**config.mk**
```make
export PLATFORM = ihp-sg13g2
export DESIGN_NAME = game_event_ctrl
export DESIGN_NICKNAME = d
export VERILOG_FILES = /design/src/rtl/game_pkg.sv /design/src/rtl/btn_debounce.sv /design/src/rtl/game_event_ctrl.sv
export SDC_FILE = /design/constraint.sdc
export NUM_CORES = 1
export LEC_CHECK = 0
export ABC_AREA = 1
export BUFFER_PORTS_ARGS = -buffer_cell sg13g2_buf_2
export CAP_MARGIN = 25
export CORE_MARGIN = 24
export CORE_UTILIZATION = 60
export DETAILED_ROUTE_END_ITERATION = 10
export HOLD_SLACK_MARGIN = 0.15
export PLACE_DENSITY = 0.81
export SETUP_SLACK_MARGIN = 0.02
export SLEW_MARGIN = 20
export SYNTH_ARGS = -nofsm -noshare
export SYNTH_HDL_FRONTEND = slang
export SYNTH_HIERARCHICAL = 1
export SYNTH_SLANG_ARGS = --single-unit
```
**constraint.sdc**
```tcl
create_clock -name clk -period 2.2 [get_ports clk]
set_input_delay 0.33 -clock clk [delete_from_list [all_inputs] [get_ports clk]]
set_output_delay 0.33 -clock clk [all_outputs]
set_load 0.1 [all_outputs]
```
**src/rtl/game_pkg.sv**
```systemverilog
// rtl/game_pkg.sv - game state encoding shared by the state FSM and its event producer
`timescale 1ns/1ps
package game_pkg;

    // 2-bit state encoding driven by the game-state FSM; 2'b11 is unused.
    typedef enum logic [1:0] {
        GAME_INITIAL = 2'b00,
        GAME_RUNNING = 2'b01,
        GAME_OVER    = 2'b10
    } game_state_t;

endpackage

```
**src/rtl/btn_debounce.sv**
```systemverilog
// rtl/btn_debounce.sv - synchronise and debounce one raw button, emit a press pulse
//
// Ports:
//  clk    in   system clock
//  rst_n  in   asynchronous active-low reset
//  raw    in   asynchronous active-high button input
//  level  out  debounced button level
//  press  out  one-cycle pulse on the rising edge of level
`timescale 1ns/1ps
module btn_debounce #(
    parameter int CYCLES = 1_000_000
) (
    input  logic clk,
    input  logic rst_n,
    input  logic raw,
    output logic level,
    output logic press
);

    localparam int CW = (CYCLES > 1) ? $clog2(CYCLES) : 1;

    logic          sync1;
    logic          sync2;
    logic          level_q;
    logic [CW-1:0] cnt;

    always_ff @(posedge clk or negedge rst_n) begin
        if (!rst_n) begin
            sync1   <= 1'b0;
            sync2   <= 1'b0;
            level   <= 1'b0;
            level_q <= 1'b0;
            cnt     <= '0;
        end else begin
            sync1   <= raw;
            sync2   <= sync1;
            level_q <= level;
            // Any cycle where the synced input agrees with the accepted level
            // restarts the count, so only an unbroken run can flip the level.
            if (sync2 == level) begin
                cnt <= '0;
            end else if (cnt == CW'(CYCLES - 1)) begin
                level <= sync2;
                cnt   <= '0;
            end else begin
                cnt <= cnt + CW'(1);
            end
        end
    end

    assign press = level & ~level_q;

endmodule

```
**src/rtl/game_event_ctrl.sv**
```systemverilog
// rtl/game_event_ctrl.sv - buttons and hit events to start/restart/over controls for the game FSM
//
// Ports:
//  clk          in   system clock
//  rst_n        in   asynchronous active-low reset
//  btn_start    in   raw start button
//  btn_restart  in   raw restart button
//  hit          in   one-cycle collision pulse
//  state        in   current game state from the FSM
//  start        out  one-cycle start request
//  restart      out  one-cycle restart request
//  over         out  lives exhausted
//  lives        out  remaining lives
//  invuln       out  post-hit invulnerability window active
`timescale 1ns/1ps
module game_event_ctrl
    import game_pkg::*;
#(
    parameter int DEBOUNCE_CYCLES = 1_000_000,
    parameter int INVULN_CYCLES   = 50_000_000,
    parameter int LIVES_INIT      = 3,
    parameter int LIVES_W         = 2
) (
    input  logic               clk,
    input  logic               rst_n,
    input  logic               btn_start,
    input  logic               btn_restart,
    input  logic               hit,
    input  logic [1:0]         state,
    output logic               start,
    output logic               restart,
    output logic               over,
    output logic [LIVES_W-1:0] lives,
    output logic               invuln
);

    localparam int TW = (INVULN_CYCLES > 1) ? $clog2(INVULN_CYCLES) : 1;

    logic          start_press;
    logic          restart_press;
    logic          start_level;
    logic          restart_level;
    logic [TW-1:0] timer;
    logic          hit_ok;

    btn_debounce #(.CYCLES(DEBOUNCE_CYCLES)) u_db_start (
        .clk   (clk),
        .rst_n (rst_n),
        .raw   (btn_start),
        .level (start_level),
        .press (start_press)
    );

    btn_debounce #(.CYCLES(DEBOUNCE_CYCLES)) u_db_restart (
        .clk   (clk),
        .rst_n (rst_n),
        .raw   (btn_restart),
        .level (restart_level),
        .press (restart_press)
    );

    // Levels are only needed internally by the debouncers.
    logic unused_levels;
    assign unused_levels = start_level ^ restart_level;

    // A hit counts only while running, outside the invulnerability window
    // and with lives left.
    assign hit_ok = (state == GAME_RUNNING) && hit && (timer == '0) && (lives != '0);

    always_ff @(posedge clk or negedge rst_n) begin
        if (!rst_n) begin
            start   <= 1'b0;
            restart <= 1'b0;
            over    <= 1'b0;
            lives   <= LIVES_W'(LIVES_INIT);
            timer   <= '0;
        end else begin
            // Illegal state 2'b11 falls in with OVER: restart allowed, no start.
            restart <= restart_press && (state != GAME_INITIAL);
            start   <= start_press && (state == GAME_INITIAL) && !restart_press;

            if (state == GAME_INITIAL) begin
                lives <= LIVES_W'(LIVES_INIT);
                over  <= 1'b0;
                timer <= '0;
            end else if (hit_ok) begin
                lives <= lives - LIVES_W'(1);
                timer <= TW'(INVULN_CYCLES - 1);
                if (lives == LIVES_W'(1)) begin
                    over <= 1'b1;
                end
            end else if (timer != '0) begin
                timer <= timer - TW'(1);
            end
        end
    end

    assign invuln = (timer != '0);

endmodule

```
After elaboration in Yosys (flattened, before gate mapping) --
Index checks and enable logic that the tools add are counted.
Storage, ports and cells: flip-flop bits (word level) 79
Operators by class: add/subtract/negate cells 4, equal/unequal tests 6, muxes and demuxes 12, bitwise operators 6, reductions and logical operators 18
Operators by type and width (count):
- two-way mux 20 bit | 4
- two-way mux 26 bit | 3
- adder 20 x 1 -> 20 bit, second input constant | 2
- == test 20 bit, second input constant | 2
- zero test 26 bit | 1
- nonzero test 26 bit | 1
- subtractor 26 x 1 -> 26 bit, second input constant | 1
- nonzero test 2 bit | 4
- logical AND 1 bit | 6
- AND reduction 2 bit | 3
- == test 2 x 1 -> 1 bit, second input constant | 2
- two-way mux 2 bit | 2
- NOT 1 bit | 4
- two-way mux 1 bit | 3
- nonzero test 3 bit | 1
- bitwise AND 1 bit | 2
- == test 1 bit | 2
- zero test 2 bit | 1
- subtractor 2 x 1 -> 2 bit, second input constant | 1
- zero test 1 bit | 1

Depth between registers and ports, before layout --
depth after elaboration 6, mapped depth 12, gate-level depth less buffers 12

By module --
The synthesis kept the hierarchy.
By module, submodules not included:
- btn_debounce | times used 2, cells each 111, area an instance 1919.6 um^2, seq. area each 1175.7 um^2
- game_event_ctrl | times used 1, cells each 183, area an instance 2792.4 um^2, seq. area each 1518.7 um^2

Worst setup path before layout --
Ideal clock, no wire load.
path kind register -> register, start point reg timer[0], end point reg timer[12], library setup time 0.118 ns, arrival 1.913 ns, data required time 2.082 ns, setup slack 0.169 ns, cell stages (with the launch flop) 12, path buffers 1, path through dfrbpq_1 nor2_2 nand4_1 nor3_2 nand3_1 nor3_2 nand3_1 nor3_2 inv_2 nor3_2 buf_8 nor2b_1
Between the ends: elaborated cells between the ends (all ways) 9, classes of those cells add/sub: 1; mux: 3; reduce/logical: 5
RTL lines:
- start: declaration | RTL line game_event_ctrl.sv:43 | logic [TW-1:0] timer;
- start signal: assignment | RTL line game_event_ctrl.sv:88 | timer <= TW'(INVULN_CYCLES - 1);
- start signal: assignment | RTL line game_event_ctrl.sv:93 | timer <= timer - TW'(1);
- nonzero test 26 bit
- net invuln | RTL line game_event_ctrl.sv:34 | output logic invuln
- nonzero test 3 bit (no line)
The timed path passes the listed nets, and every way through them passes these cells. The select of a mux whose other input is x is not followed. A chain may end at the register's enable or synchronous reset.

Final worst setup path --
start point reg timer[0], end point out invuln
Between the ends: cells in the longest elaborated chain, start to end 1
Ends and longest elaborated chain:
- nonzero test 26 bit | RTL line game_event_ctrl.sv:98 | assign invuln = (timer != '0);
- end: declaration | RTL line game_event_ctrl.sv:34
No other way between the ends.

==> results.sh <==
export IMPL_run_status="finished, violations left"
export IMPL_failed_checks="fanout limit"
export IMPL_root_buffer="buf_4"
export IMPL_stdcell_area_um2=7320
export IMPL_fmax_mhz=489
export IMPL_grt_usage=0.0576
export IMPL_die_h_um=153
export IMPL_final_min_period_over_clock_period=0.930
export IMPL_crit_arrival_ns=1.72
export IMPL_floorplan_die_width_um=153
export IMPL_ys_flop_type="dfrbpq_1"
export IMPL_synth_cell_area_um2=6630
export IMPL_netlist_cell_type_count=26
export IMPL_global_route_wire_length_before_repair_mm=15.7
export IMPL_peakVddDrop_mv=6.91
export IMPL_timing_reg2reg_worst_path_depth=11
export IMPL_cts_tree="done"
export IMPL_multi_input_gate_area_in_the_final_layout_um2=2370
export IMPL_placement_io_buffers=12
export IMPL_synth_area_top_cells="dfrbpq_1, nor2_1, nor3_1"
export IMPL_slew_headroom=0.873
export IMPL_timing_hold_worst_path_depth=0
export IMPL_worstSetupPathType="flop to primary output"
export IMPL_drv_fanout=1
export IMPL_count_leader_synth="dfrbpq_1"
export IMPL_timing_critical_path_to_type="primary output"
export IMPL_seq_area_frac_synth=0.584
export IMPL_final_setup_skew_ns=0.00475
export IMPL_power_switching_share=0.200
export IMPL_avgSynthCellArea_um2=16.4
export IMPL_antenna_found_initial=0
export IMPL_place_ws_ns=0.275
export IMPL_placed_area_um2=6850
export IMPL_synthDominantAreaCellType="dfrbpq_1"
export IMPL_detail_route_wl_per_cell_um=20.5
export IMPL_detail_route_wirelength_mm=9.41
export IMPL_tapCellCount=0
export IMPL_clock_latency_ns=0.33
export IMPL_gpl_final_weighted_congestion=0.467
export IMPL_antenna_left=0
export IMPL_cp_required_ns=1.87
export IMPL_setup_repair_after_global_routing_missed_its_margin="no"
export IMPL_ffs_latches_synth=79
export IMPL_placement_rows=27
export IMPL_design_final_nets=467
export IMPL_setup_viol=0
export IMPL_routedLengthmetal2_mm=5.24
export IMPL_power_clock_fraction=0.240
export IMPL_synthesis_instances=405
export IMPL_drt_iter0_markers=196
export IMPL_grt_ovfl_total=0
export IMPL_power_switching_uw=745
export IMPL_clkSlewWorstSetupHoldPaths_ns=0.03
export IMPL_layout_filler_cells=493
export IMPL_worstMarginPinSlew_ns=0.320
export IMPL_layout_area_seq_um2=3870
export IMPL_drv_slew=0
export IMPL_clock_sink_total=79
export IMPL_count_of_vias_placed_by_the_detailed_router=2731
export IMPL_hp_class="flop to flop"
export IMPL_totalNegativeSetupSlack_ns=0
export IMPL_finalWorstSetupSlack_ns=0.154
export IMPL_final_hold_viol_count=0
export IMPL_synthTopCellsByCount="dfrbpq_1, inv_1, nor2_1"
export IMPL_first_global_vias=2680
export IMPL_power_report_internal_total_uw=2980
export IMPL_initial_core_util=0.618
export IMPL_count_of_h_tree_levels_built_during_cts=4
export IMPL_combPwrFrac=0.148
export IMPL_post_synthesis_net_count=412
export IMPL_firstDrtPassIters=4
export IMPL_synthToLayoutAreaGrowth_pct=10.4
export IMPL_route_detailed_drc=0
export IMPL_vias_per_cell=5.95
export IMPL_drive_above_1_share=0.115
export IMPL_floorplan_die_area_um2=23400
export IMPL_detailed_place_hpwl_mm=6.89
export IMPL_power_leakage_uw=0.254
export IMPL_ios=13
export IMPL_metal4_wirelength_um=363
export IMPL_ctsLongestPathBuffers=2
export IMPL_core_area_um2=10700
export IMPL_grt_max_degree=17
export IMPL_routed_wl_metal3_mm=3.81
export IMPL_finalWorstPathRequiredPeriod_ns=2.05
export IMPL_max_cap_violations=0
export IMPL_cp_max_fo=4
export IMPL_cp_start_kind="flop"
export IMPL_n_antenna_cell=0
export IMPL_netlist_area_leader_share=0.584
export IMPL_cts_buffers=17
export IMPL_yosys_warnings=5
export IMPL_power_share_sequential=0.612
export IMPL_power_density_cell_area_nw_per_um2=510
==> per-stage QoR <==
step	utilization	power (uW)	hold WS [ns]	std cells
floorplan	-	2690	0.184	405
detailed placement	0.638	2820	0.186	434
global route	0.682	3880	0.183	459
CTS	0.680	3740	0.195	456
finish	0.682	3730	0.194	459
global placement	0.638	2800	0.187	434
==> worst max-delay path, stage by stage, from the launching register on <==
cell and delay, ns:
dfrbpq_1 0.19, nor2_2 0.09, nand4_1 0.15, nor3_2 0.15, nand3_1 0.14, nor3_2 0.13
nand3_1 0.18, nor3_2 0.13, inv_2 0.07, buf_4 0.15
==> sequential cells by signal, summed over array words and instances (netlist names) <==
register	count
u_db_start/sync1	1
u_db_restart/level	1
timer	26
u_db_start/level	1
u_db_start/sync2	1
lives	2
start	1
u_db_start/level_q	1
u_db_restart/level_q	1
restart	1
over	1
u_db_restart/cnt	20
u_db_start/cnt	20
u_db_restart/sync2	1
u_db_restart/sync1	1
==> area by class of cell <==
class / count / area share
inverters: 62 / 0.0464
repair buffers: 41 / 0.0469
clock inverters: 1 / 0.000744
flip-flops and latches: 79 / 0.529
multi-input cells: 259 / 0.324
clock buffers: 17 / 0.0535
==> logic make-up (layout without fill, tap and decap cells) <==
group / Yosys count / in the layout / synth area share
simple gates: 224 / 224 / 0.302
flops: 79 / 79 / 0.584
buf+inv: 67 / 121 / 0.0591
compound gates: 27 / 27 / 0.0369
xor+xnor: 6 / 6 / 0.0131
mux: 2 / 2 / 0.00547
==> power groups by stage <==
| stage | Combinational, uW | Sequential, uW | Clock (uW) |
|---|---|---|---|
| floorplan | 407 | 2280 | 0 |
| global placement | 504 | 2290 | 0 |
| detailed placement | 522 | 2300 | 0 |
| CTS | 540 | 2280 | 918 |
| global route | 612 | 2290 | 971 |
| finish | 552 | 2280 | 897 |
==> cell usage in the layout, fill, tap and decap left out, types with 3 or more instances in the layout <==
master    count
dfrbpq_1     79
inv_1        62
nor2_1       58
nand2_1      44
nor3_1       43
buf_1        27
nor2b_1      22
a21oi_1      18
buf_8        16
nand3_1      15
nor3_2       12
buf_2        11
o21ai_1       9
nand4_1       7
nor4_1        5
xor2_1        4
nand2_2       4
nor2_2        3
==> layer usage <==
metal | vias up | share of wire | GRT usage
Metal1 | 1482 | - | -
Metal2 | 1174 | 0.56 | 0.156
Metal3 | 75 | 0.40 | 0.0817
Metal4 | 0 | 0.039 | 0.00154
Metal5 | - | 0 | 0
==> path summary, 6_finish.rpt <==
check                                          from                   end  slack, ns
worst min-delay path             u_db_restart/sync1    u_db_restart/sync2       0.19
worst max-delay path                       timer[0]                invuln       0.15
worst min register to register   u_db_restart/sync1    u_db_restart/sync2       0.19
min in group asynchronous                     rst_n  u_db_restart/cnt[13]       0.21
worst max register to register  u_db_restart/cnt[0]  u_db_restart/cnt[19]       0.32
max in group asynchronous                     rst_n     u_db_start/cnt[7]       1.46
==> timing repair <==
| item | in CTS | in global routing |
|---|---|---|
| resized for setup | 0 | 1 |
| setup buffers | 2 | 3 |
| pin swaps | 1 | 2 |
| endpoints found under the setup margin | 1 | 1 |
| hold buffers | 2 | 0 |
| hold endpoints to repair | 2 | 0 |
(Power assumes the default switching activity.)
